<file path="src/rtl/sd_init_seq_if.sv">
// Handshake bundle between the SD init sequencer (master) and the SD command engine (slave).
// The master issues commands and the clock divider; the slave reports status and responses.
interface sd_init_seq_if;
  logic        start;
  logic [15:0] clkdiv;
  logic [15:0] precnt;
  logic [5:0]  cmd;
  logic [31:0] arg;
  logic        busy;
  logic        done;
  logic        timeout;
  logic        syntaxe;
  logic [31:0] resparg;

  modport master (
    output start, clkdiv, precnt, cmd, arg,
    input  busy, done, timeout, syntaxe, resparg
  );

  modport slave (
    input  start, clkdiv, precnt, cmd, arg,
    output busy, done, timeout, syntaxe, resparg
  );
endinterface

</file>
<file path="src/rtl/sd_init_seq.sv">
// SD card identification sequencer: CMD0, CMD8, CMD55/ACMD41 polling, CMD2, CMD3, CMD7.
// Drives a command engine one command at a time and reports card type, RCA and error codes.
module sd_init_seq #(
  parameter logic [15:0] SLOWDIV      = 16'd199,
  parameter logic [15:0] FASTDIV      = 16'd1,
  parameter logic [15:0] ACMD41_RETRY = 16'd4000
) (
  input  logic        clk,
  input  logic        rst_n,
  input  logic        i_init_start,
  output logic        o_init_busy,
  output logic        o_init_done,
  output logic        o_init_err,
  output logic [2:0]  o_err_code,
  output logic [1:0]  o_card_type,
  output logic [15:0] o_rca,
  sd_init_seq_if.master cmd_if
);

  typedef enum logic [2:0] {
    S_IDLE, S_ISSUE, S_WAIT, S_EVAL, S_DONE, S_ERR
  } state_t;

  typedef enum logic [2:0] {
    STEP_CMD0, STEP_CMD8, STEP_CMD55, STEP_ACMD41, STEP_CMD2, STEP_CMD3, STEP_CMD7
  } step_t;

  state_t      r_state,    w_nextState;
  step_t       r_step,     w_nextStep;
  logic        r_start,    w_nextStart;
  logic [5:0]  r_cmd,      w_nextCmd;
  logic [31:0] r_arg,      w_nextArg;
  logic [15:0] r_precnt,   w_nextPrecnt;
  logic [15:0] r_clkdiv,   w_nextClkdiv;
  logic [2:0]  r_errCode,  w_nextErrCode;
  logic [1:0]  r_cardType, w_nextCardType;
  logic [15:0] r_rca,      w_nextRca;
  logic [15:0] r_retry,    w_nextRetry;
  logic        r_v2,       w_nextV2;
  logic        w_retryEvent;
  logic        w_cmdOk;

  assign w_cmdOk = cmd_if.done && !cmd_if.timeout && !cmd_if.syntaxe;

  always_ff @(posedge clk or negedge rst_n) begin
    if (!rst_n) begin
      r_state    <= S_IDLE;
      r_step     <= STEP_CMD0;
      r_start    <= 1'b0;
      r_cmd      <= 6'd0;
      r_arg      <= 32'd0;
      r_precnt   <= 16'd0;
      r_clkdiv   <= SLOWDIV;
      r_errCode  <= 3'd0;
      r_cardType <= 2'd0;
      r_rca      <= 16'd0;
      r_retry    <= 16'd0;
      r_v2       <= 1'b0;
    end else begin
      r_state    <= w_nextState;
      r_step     <= w_nextStep;
      r_start    <= w_nextStart;
      r_cmd      <= w_nextCmd;
      r_arg      <= w_nextArg;
      r_precnt   <= w_nextPrecnt;
      r_clkdiv   <= w_nextClkdiv;
      r_errCode  <= w_nextErrCode;
      r_cardType <= w_nextCardType;
      r_rca      <= w_nextRca;
      r_retry    <= w_nextRetry;
      r_v2       <= w_nextV2;
    end
  end

  // The command fields are latched only when a command is launched, so they stay
  // stable for the whole engine transaction; responses are judged in the done cycle.
  always_comb begin
    w_nextState    = r_state;
    w_nextStep     = r_step;
    w_nextStart    = 1'b0;
    w_nextCmd      = r_cmd;
    w_nextArg      = r_arg;
    w_nextPrecnt   = r_precnt;
    w_nextClkdiv   = r_clkdiv;
    w_nextErrCode  = r_errCode;
    w_nextCardType = r_cardType;
    w_nextRca      = r_rca;
    w_nextRetry    = r_retry;
    w_nextV2       = r_v2;
    w_retryEvent   = 1'b0;

    case (r_state)
      S_IDLE, S_DONE, S_ERR: begin
        if (i_init_start) begin
          w_nextState    = S_ISSUE;
          w_nextStep     = STEP_CMD0;
          w_nextErrCode  = 3'd0;
          w_nextCardType = 2'd0;
          w_nextRca      = 16'd0;
          w_nextClkdiv   = SLOWDIV;
          w_nextV2       = 1'b0;
        end
      end

      S_ISSUE: begin
        if (!cmd_if.busy) begin
          w_nextStart  = 1'b1;
          w_nextState  = S_WAIT;
          w_nextPrecnt = 16'd8;
          w_nextArg    = 32'd0;
          case (r_step)
            STEP_CMD0: begin
              w_nextCmd    = 6'd0;
              w_nextPrecnt = 16'd250;
            end
            STEP_CMD8: begin
              w_nextCmd = 6'd8;
              w_nextArg = 32'h0000_01AA;
            end
            STEP_CMD55:  w_nextCmd = 6'd55;
            STEP_ACMD41: begin
              w_nextCmd = 6'd41;
              w_nextArg = r_v2 ? 32'h4010_0000 : 32'h0010_0000;
            end
            STEP_CMD2:   w_nextCmd = 6'd2;
            STEP_CMD3:   w_nextCmd = 6'd3;
            STEP_CMD7: begin
              w_nextCmd = 6'd7;
              w_nextArg = {r_rca, 16'h0000};
            end
            default:     w_nextCmd = 6'd0;
          endcase
        end
      end

      S_WAIT: begin
        if (cmd_if.done) begin
          w_nextState = S_EVAL;
          case (r_step)
            STEP_CMD0: w_nextStep = STEP_CMD8;
            STEP_CMD8: begin
              w_nextRetry = ACMD41_RETRY;
              if (cmd_if.timeout) begin
                w_nextV2   = 1'b0;
                w_nextStep = STEP_CMD55;
              end else if (!cmd_if.syntaxe && cmd_if.resparg[11:0] == 12'h1AA) begin
                w_nextV2   = 1'b1;
                w_nextStep = STEP_CMD55;
              end else begin
                w_nextState   = S_ERR;
                w_nextErrCode = 3'd1;
              end
            end
            STEP_CMD55: begin
              if (w_cmdOk) w_nextStep = STEP_ACMD41;
              else         w_retryEvent = 1'b1;
            end
            STEP_ACMD41: begin
              if (w_cmdOk && cmd_if.resparg[31]) begin
                w_nextCardType = r_v2 ? (cmd_if.resparg[30] ? 2'd3 : 2'd2) : 2'd1;
                w_nextStep     = STEP_CMD2;
              end else begin
                w_retryEvent = 1'b1;
              end
            end
            STEP_CMD2: begin
              if (!cmd_if.timeout) begin
                w_nextStep = STEP_CMD3;
              end else begin
                w_nextState   = S_ERR;
                w_nextErrCode = 3'd3;
              end
            end
            STEP_CMD3: begin
              if (w_cmdOk && cmd_if.resparg[31:16] != 16'd0) begin
                w_nextRca  = cmd_if.resparg[31:16];
                w_nextStep = STEP_CMD7;
              end else begin
                w_nextState   = S_ERR;
                w_nextErrCode = 3'd4;
              end
            end
            STEP_CMD7: begin
              if (w_cmdOk) begin
                w_nextClkdiv = FASTDIV;
                w_nextState  = S_DONE;
              end else begin
                w_nextState   = S_ERR;
                w_nextErrCode = 3'd5;
              end
            end
            default: w_nextState = S_IDLE;
          endcase

          // A zero count never underflows; one means this was the last permitted attempt.
          if (w_retryEvent) begin
            if (r_retry == 16'd1) begin
              w_nextState   = S_ERR;
              w_nextErrCode = 3'd2;
            end else begin
              w_nextStep = STEP_CMD55;
              if (r_retry != 16'd0) w_nextRetry = r_retry - 16'd1;
            end
          end
        end
      end

      S_EVAL:  w_nextState = S_ISSUE;
      default: w_nextState = S_IDLE;
    endcase
  end

  assign o_init_busy = (r_state == S_ISSUE) || (r_state == S_WAIT) || (r_state == S_EVAL);
  assign o_init_done = (r_state == S_DONE);
  assign o_init_err  = (r_state == S_ERR);
  assign o_err_code  = r_errCode;
  assign o_card_type = r_cardType;
  assign o_rca       = r_rca;

  assign cmd_if.start  = r_start;
  assign cmd_if.cmd    = r_cmd;
  assign cmd_if.arg    = r_arg;
  assign cmd_if.precnt = r_precnt;
  assign cmd_if.clkdiv = r_clkdiv;

endmodule

</file>
<file path="src/flat_wrapper.sv">
// flat-port wrapper written by rule: the top's interface ports become plain ports
module sd_init_seq_flat 
#(
  parameter logic [15:0] SLOWDIV      = 16'd199,
  parameter logic [15:0] FASTDIV      = 16'd1,
  parameter logic [15:0] ACMD41_RETRY = 16'd4000
)
  (clk, rst_n, i_init_start, o_init_busy, o_init_done, o_init_err, o_err_code, o_card_type, o_rca, cmd_if_start, cmd_if_clkdiv, cmd_if_precnt, cmd_if_cmd, cmd_if_arg, cmd_if_busy, cmd_if_done, cmd_if_timeout, cmd_if_syntaxe, cmd_if_resparg);
  sd_init_seq_if cmd_if_i ();
  input  logic clk;
  input  logic rst_n;
  input  logic i_init_start;
  output logic o_init_busy;
  output logic o_init_done;
  output logic o_init_err;
  output logic [2:0] o_err_code;
  output logic [1:0] o_card_type;
  output logic [15:0] o_rca;
  output wire logic [$bits(cmd_if_i.start)-1:0] cmd_if_start;
  output wire logic [$bits(cmd_if_i.clkdiv)-1:0] cmd_if_clkdiv;
  output wire logic [$bits(cmd_if_i.precnt)-1:0] cmd_if_precnt;
  output wire logic [$bits(cmd_if_i.cmd)-1:0] cmd_if_cmd;
  output wire logic [$bits(cmd_if_i.arg)-1:0] cmd_if_arg;
  input wire logic [$bits(cmd_if_i.busy)-1:0] cmd_if_busy;
  input wire logic [$bits(cmd_if_i.done)-1:0] cmd_if_done;
  input wire logic [$bits(cmd_if_i.timeout)-1:0] cmd_if_timeout;
  input wire logic [$bits(cmd_if_i.syntaxe)-1:0] cmd_if_syntaxe;
  input wire logic [$bits(cmd_if_i.resparg)-1:0] cmd_if_resparg;
  assign cmd_if_start = cmd_if_i.start;
  assign cmd_if_clkdiv = cmd_if_i.clkdiv;
  assign cmd_if_precnt = cmd_if_i.precnt;
  assign cmd_if_cmd = cmd_if_i.cmd;
  assign cmd_if_arg = cmd_if_i.arg;
  assign cmd_if_i.busy = cmd_if_busy;
  assign cmd_if_i.done = cmd_if_done;
  assign cmd_if_i.timeout = cmd_if_timeout;
  assign cmd_if_i.syntaxe = cmd_if_syntaxe;
  assign cmd_if_i.resparg = cmd_if_resparg;
  sd_init_seq #(.SLOWDIV(SLOWDIV), .FASTDIV(FASTDIV), .ACMD41_RETRY(ACMD41_RETRY)) u_core (.clk(clk), .rst_n(rst_n), .i_init_start(i_init_start), .o_init_busy(o_init_busy), .o_init_done(o_init_done), .o_init_err(o_init_err), .o_err_code(o_err_code), .o_card_type(o_card_type), .o_rca(o_rca), .cmd_if(cmd_if_i));
endmodule
</file>
<file path="config.mk">
export PLATFORM = ihp-sg13g2
export DESIGN_NAME = sd_init_seq_flat
export DESIGN_NICKNAME = d
export VERILOG_FILES = /design/src/rtl/sd_init_seq_if.sv /design/src/rtl/sd_init_seq.sv /design/src/flat_wrapper.sv
export SDC_FILE = /design/constraint.sdc
export NUM_CORES = 1
export LEC_CHECK = 0
export ABC_AREA = 0
export BUFFER_PORTS_ARGS = -buffer_cell sg13g2_buf_2
export CORE_MARGIN = 20
export CORE_UTILIZATION = 52
export DETAILED_ROUTE_END_ITERATION = 16
export PLACE_DENSITY_LB_ADDON = 0.05
export RECOVER_POWER = 25
export SLEW_MARGIN = 20
export SYNTH_ARGS = -nofsm -noshare
export SYNTH_HDL_FRONTEND = slang
export SYNTH_SLANG_ARGS = --single-unit
</file>
<file path="constraint.sdc">
create_clock -name clk -period 1.7 [get_ports clk]
set_clock_uncertainty 0.15 [all_clocks]
set_input_delay 0.17 -clock clk [delete_from_list [all_inputs] [get_ports clk]]
set_output_delay 0.17 -clock clk [all_outputs]
set_load 0.01 [all_outputs]
</file>
======== Yosys cells after proc, flatten, opt, wreduce, memory -nomap -nowiden ========
Cells that the tools add are included.
storage, ports and cells
  input bits .............................. 39
  logic and storage cells ................. 134
  flip-flop bits (word level) ............. 115
operators by class
  add/subtract/negate cells ............... 1
  bitwise operators ....................... 1
  muxes and demuxes ....................... 72
  reductions and logical operators ........ 24
  eq/ne operators ......................... 24
operators by type and width
  operator                 count
  $mux W16                 12
  $pmux W32 S3             1
  $mux W3                  27
  $pmux W16 S2             2
  $pmux W6 S6              1
  $reduce_bool A16 Y1      2
  $mux W31                 1
  $pmux W3 S4              2
  $reduce_and A5 Y1        4
  $pmux W3 S6              1
  $eq A16 B1 Y1 const B    1
  $sub A16 B1 Y16 const B  1
  $eq A3 B3 Y1 const B     5
  $pmux W3 S5              1
  $ne A2 B2 Y1 const B     7
  $mux W1                  13
  $eq A12 B9 Y1 const B    1
  $eq A3 B2 Y1 const B     4
  $pmux W3 S2              2
  $mux W2                  5
  $mux W8                  1
  $eq A3 B1 Y1 const B     2
  $logic_not A3 Y1         2
  $ne A2 B1 Y1 const B     3
  11 further kinds         21

======== Depth between registers and ports, before layout ========
Gate-level depths: netlist (run 1).
  word-level depth ........................ 11
  depth in mapped cells ................... 8

======== Least setup slack after synthesis (run 1) ========
OpenSTA, ideal clock, no wires.
  path type ............................... register to register
  from .................................... register u_core.r_retry[6]
  to ...................................... register u_core.r_retry[10]
  setup slack ............................. 0.241 ns
  buffers on the path ..................... 0
  clock period less this slack ............ 1.459 ns
  cell stages (with the launch flop) ...... 7
  library setup time ...................... 0.122 ns
  data arrival time ....................... 1.187 ns
  cell sequence ........................... dfrbpq_1 nor4_2 nand4_1 nor4_2 o21ai_1 nor4_2 nor2_1
on the way
  longest elaborated chain between the ends .. 4
  elaborated cells between the ends (all ways) .. 6
  those cells by class .................... 1 x add/sub; 1 x eq/ne; 3 x mux; 1 x reduce/logical
ends and longest elaborated chain
  element                                                        RTL line            text
  start: declaration                                             sd_init_seq.sv:38   logic [15:0] r_retry, w_nextRetry;
  start signal: assignment                                       sd_init_seq.sv:70   r_retry <= w_nextRetry;
  $sub A16 B1 Y16 / $reduce_bool A16 Y1 (equally long branches)  sd_init_seq.sv:202  if (r_retry != 16'd0) w_nextRetry = r_retry - 16'd1;
  $mux W16                                                       sd_init_seq.sv:202
  $mux W16 (*)                                                   sd_init_seq.sv:197  if (r_retry == 16'd1) begin
  $mux W16 (*)                                                   sd_init_seq.sv:196  if (w_retryEvent) begin
Every way passes the cells marked *; elsewhere a longest branch is shown, timed or not.
A chain may end at the register's enable or synchronous reset.

======== Final worst setup path (run 1) ========
  from .................................... register u_core.r_retry[9]
  to ...................................... register u_core.r_retry[7]
on the way
  longest elaborated chain between the ends .. 4
  elaborated cells between the ends (all ways) .. 5
  those cells by class .................... 1 x eq/ne; 3 x mux; 1 x reduce/logical
ends and longest elaborated chain
  element              RTL line
  $reduce_bool A16 Y1  sd_init_seq.sv:202
  $mux W16             sd_init_seq.sv:202
  $mux W16 (*)         sd_init_seq.sv:197
  $mux W16 (*)         sd_init_seq.sv:196
Marks and branches as above.

==> results of run 1 <==
[state kept, by name, indices dropped and copies added, names as in the netlist, 2 cells and up]
name / cells
u_core.cmd_if.arg: 17
u_core.o_rca: 16
u_core.r_retry: 16
u_core.cmd_if.cmd: 6
u_core.o_err_code: 3
u_core.r_state: 3
u_core.r_step: 3
u_core.cmd_if.precnt: 2
u_core.o_card_type: 2
[layout by cell type (no fill, tap or decap), types with 14 or more instances in the layout]
master,synthesis,routed
sg13g2_nand3_1,29,29
sg13g2_o21ai_1,59,59
sg13g2_tielo,1,32
sg13g2_nand2_1,61,61
sg13g2_a21oi_1,21,21
sg13g2_nor2_1,31,31
sg13g2_buf_8,0,16
sg13g2_dfrbpq_1,71,71
sg13g2_buf_2,0,75
sg13g2_inv_1,35,44
sg13g2_dlygate4sd3_1,0,23
sg13g2_buf_1,62,80
sg13g2_nor3_1,14,14
[metrics by stage]
step / cells / hold slack [ns] / util, %
floorplan: 498 / 0.105 / -
finish: 640 / 0.0187 / 69.4
detailed placement: 590 / 0.120 / 63.2
CTS: 639 / 0.00519 / 69.7
global route: 640 / 0.0323 / 69.4
global placement: 590 / 0.114 / 63.2
[final cells by class]
cell class	instances	area share, %
Sequential cell	71	39.9
Multi-Input combinational cell	297	31.4
Timing Repair Buffer	178	18.8
Clock buffer	17	4.49
Tie cell	33	2.75
Inverter	35	2.18
Clock inverter	9	0.562
[where the power goes]
group | internal [W] | switching [W]
Combinational | 0.000477 | 0.000707
Sequential | 0.00266 | 0.000172
Clock | 0.000725 | 0.000477
Total | 0.00386 | 0.00136
[critical path: stages, from the launching register on]
cell             delay, ns
sg13g2_dfrbpq_1       0.21
sg13g2_nor3_1         0.23
sg13g2_nand4_1        0.26
sg13g2_nor4_2         0.24
sg13g2_nor2_2         0.14
sg13g2_a21oi_1        0.14
sg13g2_nand2_1        0.09
[timing repair]
item | CTS | global route
hold endpoints to repair | 23 | 0
setup buffers | 0 | 1
endpoints found under the setup margin | 0 | 1
gates resized for setup | 0 | 0
hold buffers | 23 | 0
[logic make-up after synthesis]
logic type / after synthesis / synth area share [%]
simple gates: 188 / 23.9
buf+inv: 97 / 9.32
compound gates: 105 / 14.9
xor+xnor: 1 / 0.211
mux: 3 / 0.792
flops: 71 / 50.6
other cells: 2 / 0.211
[final timing paths]
path | end | slack, ns | depth (start not counted)
max in group asynchronous | u_core.o_rca[11]$_DFFE_PN0P_ | 0.56 | 4
worst max-delay path | u_core.r_retry[7]$_DFFE_PN0P_ | 0.10 | 6
worst max register to register | u_core.r_retry[7]$_DFFE_PN0P_ | 0.10 | 6
worst min register to register | u_core.r_retry[15]$_DFFE_PN0P_ | 0.13 | 2
min in group asynchronous | u_core.cmd_if.arg[8]$_DFFE_PN0P_ | 0.30 | 2
worst min-delay path | u_core.r_v2$_DFFE_PN0P_ | 0.02 | 5
[per-layer routing]
metal | up-vias | part of all wire, % | GRT usage [%]
Metal5 | - | 0 | 0
Metal4 | 0 | 2.9 | 0
Metal3 | 79 | 46 | 14.6
Metal2 | 1666 | 51 | 23.0
Metal1 | 1901 | - | -
==> reports/qor.log, run 1 <==
INFO  floorplanning  tapcell.inserted=0
INFO  cells_and_area final_net_count=672
INFO  route          routed-via-count=3646
INFO  yosys          syn_inst=467
INFO  setup_path     worstSetupStartpoint=u_core.r_retry[9]$_DFFE_PN0P_
INFO  pwr            p_leak=295nW
INFO  yosys          synth.area.top_cells=sg13g2_dfrbpq_1 (51%), sg13g2_o21ai_1 (7.8%), sg13g2_buf_1 (6.6%)
INFO  yosys          synth_cell_type_count=29
INFO  cells_and_area drive_above_1_share=15.3%
INFO  route          first_iter_violations=263
INFO  route          metal2_length=8.20mm
INFO  min_path       min_path_type=in -> reg
INFO  floorplanning  die_height=155um
INFO  setup_path     worst_ep_required_time=1.75ns
INFO  cells_and_area seq_area=3480squm
INFO  route          drt_drc_violations_left=0
INFO  pwr            vdd_drop_max=8.84mV
INFO  route          wire_per_inst=24.9um
INFO  yosys          count_of_warnings_emitted_by_yosys=1
INFO  clocking       cts_root_buffer=sg13g2_buf_4
INFO  floorplanning  ioPinCount=134
INFO  global_route   grt_pass1_vias=3672
INFO  route          route.final.wire_length=16.0mm
INFO  setup_path     worst_ep_arrival_time=1.65ns
INFO  pwr            cellPowerDensity=598nW/um^2
INFO  setup_path     startpoint_type=flop
INFO  sta            fmax=626MHz
INFO  cells_and_area area_delta_synth_final=27.0%
INFO  yosys          seq_area_frac_synth=50.6%
INFO  yosys          yosysTopAreaCellShare=50.6%
INFO  cells_and_area stdcell_area=8720squm
INFO  floorplanning  placement_rows=29
INFO  sta            worst-slew-pin-transition=0.277ns
INFO  sta            min_clock_period_post_route=1.60ns
INFO  cells_and_area antenna_fix_cells=0
INFO  run_status     violated_checks=max-fanout violations
INFO  sta            setup_repair_after_global_routing_missed_its_margin=no
INFO  min_path       hp-start=cmd_if_resparg[0]
INFO  yosys          synth_seq_cells=71
INFO  global_route   grt.total_usage=9.15%
INFO  yosys          synth_area=6870squm
INFO  clocking       htree_levels=4
INFO  floorplanning  area_of_the_placeable_core=12600squm
INFO  floorplanning  initial_core_util=54.6%
INFO  placement      port_buffer_count=96
INFO  sta            fin_crit_sh=93.9%
INFO  yosys          yosys.cell_count.top_type=sg13g2_dfrbpq_1
INFO  sta            number_of_hold_violations_in_the_final_report=0
INFO  placement      placement.setup.worst_slack=0.141ns
INFO  global_route   globalRoute.totalOverflow=0
INFO  run_status     status=finished with violations
INFO  placement      detailedPlacementHpwl=12.3mm
INFO  yosys          synth.avg_cell_area=14.7squm
INFO  placement      dpl_cell_area=7940squm
INFO  cells_and_area fill_cells=607
INFO  route          vias_per_cell=5.70
INFO  sta            timing.setup.tns=0ns
INFO  global_route   antenna_found_initial=0
INFO  sta            layout_setup_ws=0.104ns
INFO  floorplanning  die_width=155um
INFO  clocking       numCtsBuffers=17
INFO  cells_and_area multi_input_comb_area=2740squm
INFO  sta            setup_viol=0
INFO  pwr            totalPowerFinal=0.00522W
INFO  setup_path     path_max_fanout=6
INFO  global_route   grt_max_degree=17
INFO  route          detail-route-antenna-nets=0
INFO  sta            slew_headroom=88.9%
INFO  clocking       clock_pin_transition_on_the_worst_setup_and_hold_timing_paths=0.04ns
INFO  job            cap_violations=0
INFO  clocking       cts_tree=done
INFO  clocking       worstSkewPairLatency=0.33ns
INFO  clocking       cts_buffer_depth=2
INFO  clocking       clock-sinks=71
INFO  yosys          ys_dominant_reg_cell=sg13g2_dfrbpq_1
INFO  setup_path     worst_r2r_startpoint=u_core.r_retry[9]$_DFFE_PN0P_
INFO  floorplanning  area_enclosed_by_the_die_boundary=24000squm
INFO  sta            number_of_max_fanout_violations_in_the_final_report=1
INFO  route          detailedRoute.firstPassIterationCount=4
INFO  sta            report.final.slew_viol_count=0
INFO  route          routed-wl-metal4=457um
INFO  yosys          synth_commonest_cells=sg13g2_dfrbpq_1 (71), sg13g2_buf_1 (62), sg13g2_nand2_1 (61), sg13g2_o21ai_1 (59), sg13g2_inv_1 (35)
INFO  setup_path     kind_of_critical_path=reg -> reg
INFO  setup_path     critical_path.endpoint_type=flop
INFO  global_route   grt_pass1_wl=24.4mm
INFO  placement      final_wtd_congestion=0.586
INFO  route          detailroute.wirelength.metal3=7.30mm
INFO  yosys          synthDominantAreaCellType=sg13g2_dfrbpq_1
Note: power is estimated with default switching activity, not from simulation.
==> inputs of run 2 (changes only) <==
--- a/config.mk
+++ b/config.mk
@@ -7,9 +7,12 @@
 export LEC_CHECK = 0
 export ABC_AREA = 0
 export BUFFER_PORTS_ARGS = -buffer_cell sg13g2_buf_2
+export CORE_ASPECT_RATIO = 0.6
 export CORE_MARGIN = 20
 export CORE_UTILIZATION = 52
 export DETAILED_ROUTE_END_ITERATION = 16
+export GPL_TIMING_DRIVEN = 0
+export MAX_ROUTING_LAYER = Metal4
 export PLACE_DENSITY_LB_ADDON = 0.05
 export RECOVER_POWER = 25
 export SLEW_MARGIN = 20
==> reports/qor.log, run 2 (same netlist as run 1, synthesis figures left out) <==
INFO  global_route   antenna_found_initial=0
INFO  floorplanning  area_of_the_placeable_core=12300squm
INFO  clocking       htree_levels=4
INFO  setup_path     worst_ep_arrival_time=1.64ns
INFO  placement      final_wtd_congestion=0.767
INFO  cells_and_area final_common_cell=sg13g2_buf_2
INFO  sta            worst-slew-pin-transition=0.391ns
INFO  setup_path     reg2reg_setup_slack=0.06ns
INFO  route          routed-via-count=3991
INFO  pwr            psw=0.00155W
INFO  pwr            vdd_drop_max=25.1mV
INFO  setup_path     r2r_cell_count=8
INFO  route          detailedRoute.firstPassIterationCount=5
INFO  clocking       cts_root_buffer=sg13g2_buf_8
INFO  setup_path     crit_top_cell=sg13g2_nor4_2
INFO  setup_path     timing.critical_path.max_delay_family=simple AND/OR/NAND/NOR gates
INFO  cells_and_area fill_cells=540
INFO  cells_and_area final_net_count=712
INFO  job            cap_violations=0
INFO  setup_path     worst_path_largest_cell_delay=0.24ns
INFO  global_route   grt_pass1_vias=4059
INFO  floorplanning  area_enclosed_by_the_die_boundary=24300squm
INFO  route          drt_drc_violations_left=0
INFO  min_path       min_path_type=in -> reg
INFO  route          highest_layer=Metal4
INFO  cells_and_area area_delta_synth_final=37.6%
INFO  pwr            share_seq_of_total_power=45.8%
INFO  sta            number_of_hold_violations_in_the_final_report=0
INFO  sta            report.final.slew_viol_count=0
INFO  setup_path     worst_ep_required_time=1.71ns
INFO  floorplanning  placement_rows=22
INFO  cells_and_area drive_above_1_share=20.0%
INFO  pwr            share_comb_of_total_power=21.6%
INFO  clocking       cts_tree=done
INFO  pwr            clkPwrFrac=32.6%
INFO  route          wire_per_inst=26.5um
INFO  route          detail-route-antenna-nets=0
INFO  sta            min_clock_period_post_route=1.64ns
INFO  route          vias_per_cell=5.87
INFO  route          route.final.wire_length=18.0mm
INFO  pwr            p_leak=245nW
INFO  global_route   grt.total_usage=14.0%
INFO  floorplanning  die_height=129um
INFO  global_route   grt_max_degree=17
INFO  pwr            p_sw_share=25.1%
INFO  placement      placement.setup.worst_slack=-0.313ns
INFO  route          detailroute.wirelength.metal3=9.59mm
INFO  run_status     status=finished with violations
INFO  run_status     violated_checks=max-fanout violations
INFO  setup_path     logic_depth_of_the_worst_path_buffers_included=8
INFO  pwr            internal_power=0.00464W
INFO  placement      placed_cells=626
INFO  placement      port_buffer_count=95
INFO  sta            fmax=612MHz
INFO  setup_path     path_max_fanout=8
INFO  cells_and_area layoutNonFillerInstCount=680
INFO  cells_and_area antenna_fix_cells=0
INFO  setup_path     worst-path-buf-inv=2
INFO  placement      detailedPlacementHpwl=13.7mm
INFO  floorplanning  die_width=188um
INFO  route          first_iter_violations=219
INFO  sta            number_of_max_fanout_violations_in_the_final_report=1
INFO  route          metal2_length=7.54mm
INFO  min_path       worst_hold_path.num_cells=4
INFO  setup_path     critical_path.cell_chain=nor4_2, nand4_1, buf_2, nor4_2, buf_4, nor2_2, a21oi_1, nand2_1
INFO  sta            setup_viol=0
INFO  global_route   grt_pass1_wl=26.9mm
INFO  clocking       cts_buffer_depth=2
INFO  pwr            cellPowerDensity=655nW/um^2
INFO  setup_path     critical_path.endpoint_type=flop
INFO  floorplanning  initial_core_util=55.9%
INFO  clocking       clock-sinks=71
INFO  clocking       numCtsBuffers=17
INFO  route          routed-wl-metal4=884um
INFO  sta            fin_crit_sh=96.2%
INFO  floorplanning  ioPinCount=134
INFO  clocking       clock_pin_transition_on_the_worst_setup_and_hold_timing_paths=0.03ns
INFO  cells_and_area largest_reg_flops=17
INFO  floorplanning  tapcell.inserted=0
INFO  cells_and_area most_frequent_cells_in_the_layout=sg13g2_buf_2 (102), sg13g2_buf_1 (93), sg13g2_dfrbpq_1 (71), sg13g2_nand2_1 (61), sg13g2_o21ai_1 (59)
INFO  global_route   globalRoute.totalOverflow=0
INFO  setup_path     kind_of_critical_path=reg -> reg
INFO  setup_path     cp_slowest_cell=sg13g2_nor4_2
INFO  setup_path     startpoint_type=flop
INFO  sta            slew_headroom=84.4%
INFO  clocking       worstSkewPairLatency=0.30ns
INFO  sta            layout_setup_ws=0.0649ns
## run 2: cell types whose count changed in the layout (fill, tap and decap cells not counted), moves of 4 or more
cell / delta
sg13g2_buf_2: +27
sg13g2_buf_16: +16
sg13g2_buf_8: -15
sg13g2_buf_1: +13
sg13g2_dlygate4sd3_1: -4
## run 2: final timing paths
path / startpoint / to
setup / recovery: u_core.r_retry[4]$_DFFE_PN0P_ / u_core.r_retry[7]$_DFFE_PN0P_
hold / removal: cmd_if_resparg[31] / u_core.r_step[1]$_DFFE_PN0P_
setup reg to reg: u_core.r_retry[4]$_DFFE_PN0P_ / u_core.r_retry[7]$_DFFE_PN0P_
hold reg to reg: u_core.r_retry[15]$_DFFE_PN0P_ / u_core.r_retry[15]$_DFFE_PN0P_
max in group asynchronous: rst_n / u_core.cmd_if.cmd[4]$_DFFE_PN0P_
min in group asynchronous: rst_n / u_core.cmd_if.cmd[5]$_DFFE_PN0P_
## run 2: routing by layer
metal / GRT usage [%] / vias up
Metal1: - / 1983
Metal4: 0.0774 / 0
Metal2: 21.3 / 1832
Metal3: 18.7 / 176
Metal5: - / -
## run 2: area by class of cell
class                   instances  area (sq um)  share of cell area, %
tie cells                      33           240                   2.53
inverters                      35           191                   2.02
repair buffers                156          1520                   16.0
flip-flops and latches         71          3480                   36.8
multi-input cells             297          2780                   29.4
clock inverters                 9          49.0                  0.518
plain buffers                  62           452                   4.78
clock buffers                  17           749                   7.93
## run 2: power by group through the flow
| stage | Combinational (W) | Sequential [W] | Clock, W |
|---|---|---|---|
| after floorplan | 0.000695 | 0.00284 | 0 |
| after global placement | 0.00112 | 0.00285 | 0 |
| after detailed placement | 0.00120 | 0.00285 | 0 |
| after CTS | 0.00127 | 0.00283 | 0.00203 |
| after global routing | 0.00145 | 0.00286 | 0.00210 |
| final | 0.00134 | 0.00284 | 0.00201 |
## run 2: stage by stage
stage	hold WS [ns]	instance area, sq um	power [W]	utilization [%]	TNS [ns]
3_3_place_gp	0.120	7960	0.00396	64.7	-1.20
6_report	0.0590	9450	0.00619	76.9	0
5_1_grt	0.0378	9450	0.00641	76.9	-0.00750
4_1_cts	0.0325	9340	0.00613	76.0	0
3_5_place_dp	0.121	8200	0.00405	66.7	-3.70
2_1_floorplan	0.105	7090	0.00353	-	0
## run 2: worst min-delay path: cells and delay by family
family	cells	cell delay (ns)
AO/OA/AOI/OAI	2	0.13
buffers and inverters	1	0.10
AND/OR/NAND/NOR	1	0.05
## run 2: timing repair
action	in CTS	in global routing
setup endpoints to repair	13	34
setup buffers	2	7
gates resized for setup	4	17
endpoints found under the hold margin	20	0
hold buffers	19	0
pin swaps	0	2
==> inputs of run 3 (changes only) <==
--- a/config.mk
+++ b/config.mk
@@ -6,11 +6,12 @@
 export NUM_CORES = 1
 export LEC_CHECK = 0
 export ABC_AREA = 0
-export BUFFER_PORTS_ARGS = -buffer_cell sg13g2_buf_2
+export CAP_MARGIN = 20
 export CORE_ASPECT_RATIO = 0.6
 export CORE_MARGIN = 20
-export CORE_UTILIZATION = 52
+export CORE_UTILIZATION = 60
 export DETAILED_ROUTE_END_ITERATION = 16
+export DONT_BUFFER_PORTS = 1
 export GPL_TIMING_DRIVEN = 0
 export MAX_ROUTING_LAYER = Metal4
 export PLACE_DENSITY_LB_ADDON = 0.05
==> constraint.sdc (replaced) <==
create_clock -name clk -period 2.12 [get_ports clk]
set_clock_uncertainty 0.15 [all_clocks]
set_input_delay 0.212 -clock clk [delete_from_list [all_inputs] [get_ports clk]]
set_output_delay 0.212 -clock clk [all_outputs]
set_load 0.01 [all_outputs]
==> reports/qor.log, run 3 (same netlist as run 1, synthesis figures left out) <==
INFO  run_status     status=finished with violations
INFO  run_status     violated_checks=max-fanout violations
INFO  pwr            p_sw_share=26.3%
INFO  sta            fin_crit_sh=87.3%
INFO  sta            number_of_max_fanout_violations_in_the_final_report=2
INFO  placement      detailedPlacementHpwl=12.3mm
INFO  min_path       hp-start=cmd_if_syntaxe
INFO  global_route   grt_pass1_wl=24.9mm
INFO  floorplanning  initial_core_util=62.8%
INFO  setup_path     worstSetupStartpoint=u_core.r_step[0]$_DFFE_PN0P_
INFO  global_route   globalRoute.totalOverflow=0
INFO  sta            setup_repair_after_global_routing_missed_its_margin=no
INFO  route          first_iter_violations=181
INFO  clocking       cts_tree=done
INFO  route          metal2_length=7.09mm
INFO  route          detailroute.wirelength.metal3=8.55mm
INFO  setup_path     kind_of_critical_path=reg -> reg
INFO  pwr            vdd_drop_max=4.89mV
INFO  setup_path     path_max_fanout=8
INFO  placement      port_buffer_count=0
INFO  sta            worst-slew-pin-transition=0.957ns
INFO  placement      final_wtd_congestion=0.773
INFO  floorplanning  ioPinCount=134
INFO  floorplanning  area_enclosed_by_the_die_boundary=21900squm
INFO  floorplanning  die_width=178um
INFO  pwr            totalPowerFinal=0.00411W
INFO  cells_and_area final_common_cell=sg13g2_buf_1
INFO  cells_and_area antenna_fix_cells=0
INFO  global_route   grt_pass1_vias=3607
INFO  sta            fmax=540MHz
INFO  min_path       min_path_type=in -> reg
INFO  clocking       worstSkewPairLatency=0.34ns
INFO  setup_path     worst_ep_arrival_time=1.92ns
INFO  cells_and_area most_frequent_cells_in_the_layout=sg13g2_buf_1 (83), sg13g2_dfrbpq_1 (71), sg13g2_nand2_1 (61), sg13g2_o21ai_1 (59), sg13g2_inv_1 (44)
INFO  global_route   antenna_found_initial=0
INFO  setup_path     worst_ep_required_time=2.19ns
INFO  route          highest_layer=Metal4
INFO  setup_path     startpoint_type=flop
INFO  route          vias_per_cell=6.15
INFO  cells_and_area largest_reg_flops=17
INFO  route          detailedRoute.firstPassIterationCount=4
INFO  floorplanning  placement_rows=21
INFO  cells_and_area drive_above_1_share=4.39%
INFO  route          wire_per_inst=28.5um
INFO  route          route.final.wire_length=16.2mm
INFO  pwr            psw=0.00108W
INFO  job            cap_violations=0
INFO  sta            setup_viol=0
INFO  cells_and_area area_delta_synth_final=17.6%
INFO  sta            number_of_hold_violations_in_the_final_report=0
INFO  pwr            share_seq_of_total_power=56.0%
INFO  floorplanning  die_height=123um
INFO  pwr            share_comb_of_total_power=20.6%
INFO  pwr            clkPwrFrac=23.5%
INFO  clocking       htree_levels=4
INFO  sta            min_clock_period_post_route=1.85ns
INFO  clocking       cts_post_setup_buffers_inserted=0
INFO  setup_path     critical_path.endpoint_type=flop
INFO  sta            timing.setup.tns=0ns
INFO  cells_and_area fill_cells=501
INFO  cells_and_area final_net_count=601
INFO  pwr            internal_power=0.00303W
INFO  global_route   grt.total_usage=14.0%
INFO  clocking       clock_pin_transition_on_the_worst_setup_and_hold_timing_paths=0.03ns
INFO  clocking       cts_buffer_depth=2
INFO  route          routed-wl-metal4=574um
INFO  clocking       numCtsBuffers=17
INFO  route          drt_drc_violations_left=0
INFO  sta            slew_headroom=61.8%
INFO  pwr            p_leak=222nW
INFO  route          detail-route-antenna-nets=0
INFO  global_route   grt_max_degree=72
INFO  pwr            cellPowerDensity=508nW/um^2
INFO  setup_path     worst_r2r_startpoint=u_core.r_step[0]$_DFFE_PN0P_
INFO  route          routed-via-count=3497
INFO  floorplanning  tapcell.inserted=0
INFO  floorplanning  area_of_the_placeable_core=10900squm
INFO  sta            report.final.slew_viol_count=0
INFO  clocking       cts_root_buffer=sg13g2_buf_4
INFO  clocking       clock-sinks=71
-- run 3: cell types whose count changed in the layout (fill, tap and decap cells not counted), moves of 4 or more --
cell,previous run,this run
sg13g2_buf_2,102,1
sg13g2_buf_16,16,0
sg13g2_buf_8,1,16
sg13g2_buf_1,93,83
sg13g2_dlygate4sd3_1,19,23
-- run 3: final cells by class --
class / count / area (sq um) / share of cell area (%)
Tie cell: 33 / 240 / 2.97
Buffer: 62 / 450 / 5.57
Sequential cell: 71 / 3480 / 43.1
Timing Repair Buffer: 45 / 537 / 6.65
Clock buffer: 17 / 392 / 4.85
Clock inverter: 9 / 49.0 / 0.607
Inverter: 35 / 191 / 2.36
Multi-Input combinational cell: 297 / 2740 / 33.9
-- run 3: power groups by stage --
stage               Clock [W]  Combinational, W  Sequential [W]
floorplan                   0          0.000557         0.00228
global placement            0          0.000705         0.00232
detailed placement          0          0.000765         0.00232
CTS                  0.000977          0.000810         0.00230
global route          0.00103          0.000936         0.00232
finish               0.000964          0.000844         0.00230
-- run 3: path summary, 6_finish.rpt --
kind	to	slack [ns]	depth (start not counted)
max	u_core.r_retry[14]$_DFFE_PN0P_	0.27	7
min	u_core.r_v2$_DFFE_PN0P_	0.007	4
max reg2reg	u_core.r_retry[14]$_DFFE_PN0P_	0.27	7
min reg2reg	u_core.r_retry[15]$_DFFE_PN0P_	0.13	2
max in group asynchronous	u_core.o_rca[12]$_DFFE_PN0P_	0.66	2
min in group asynchronous	u_core.r_retry[2]$_DFFE_PN0P_	1.11	2
-- run 3: through the flow --
| stage | setup WS [ns] | area, sq um | instances | util, % | hold WS (ns) |
|---|---|---|---|---|---|
| after CTS | 0.158 | 8050 | 567 | 73.6 | -0.157 |
| after global placement | 0.267 | 7090 | 498 | 64.9 | 0.121 |
| after floorplan | 0.661 | 7090 | 498 | - | 0.105 |
| after detailed placement | 0.155 | 7250 | 519 | 66.3 | 0.123 |
| final | 0.269 | 8080 | 569 | 73.9 | 0.00668 |
| after global routing | 0.163 | 8080 | 569 | 73.9 | 0.0280 |
-- run 3: timing repair --
action,in CTS,in global routing
setup endpoints to repair,0,1
resized for setup,0,1
hold buffers,22,2
hold endpoints to repair,96,71
-- run 3: metal layers --
layer   vias up  track usage (%)
Metal1     1768                -
Metal2     1620             21.7
Metal3      109             18.9
Metal4        0           0.0203
Metal5        -                -
-- run 3: worst max-delay path, stage by stage, from the launching register on --
cell             delay (ns)
sg13g2_dfrbpq_1        0.20
sg13g2_buf_1           0.17
sg13g2_nor2b_1         0.35
sg13g2_nand2_1         0.25
sg13g2_nor2_2          0.21
sg13g2_nor2_1          0.19
sg13g2_a21oi_1         0.14
sg13g2_a21oi_1         0.08
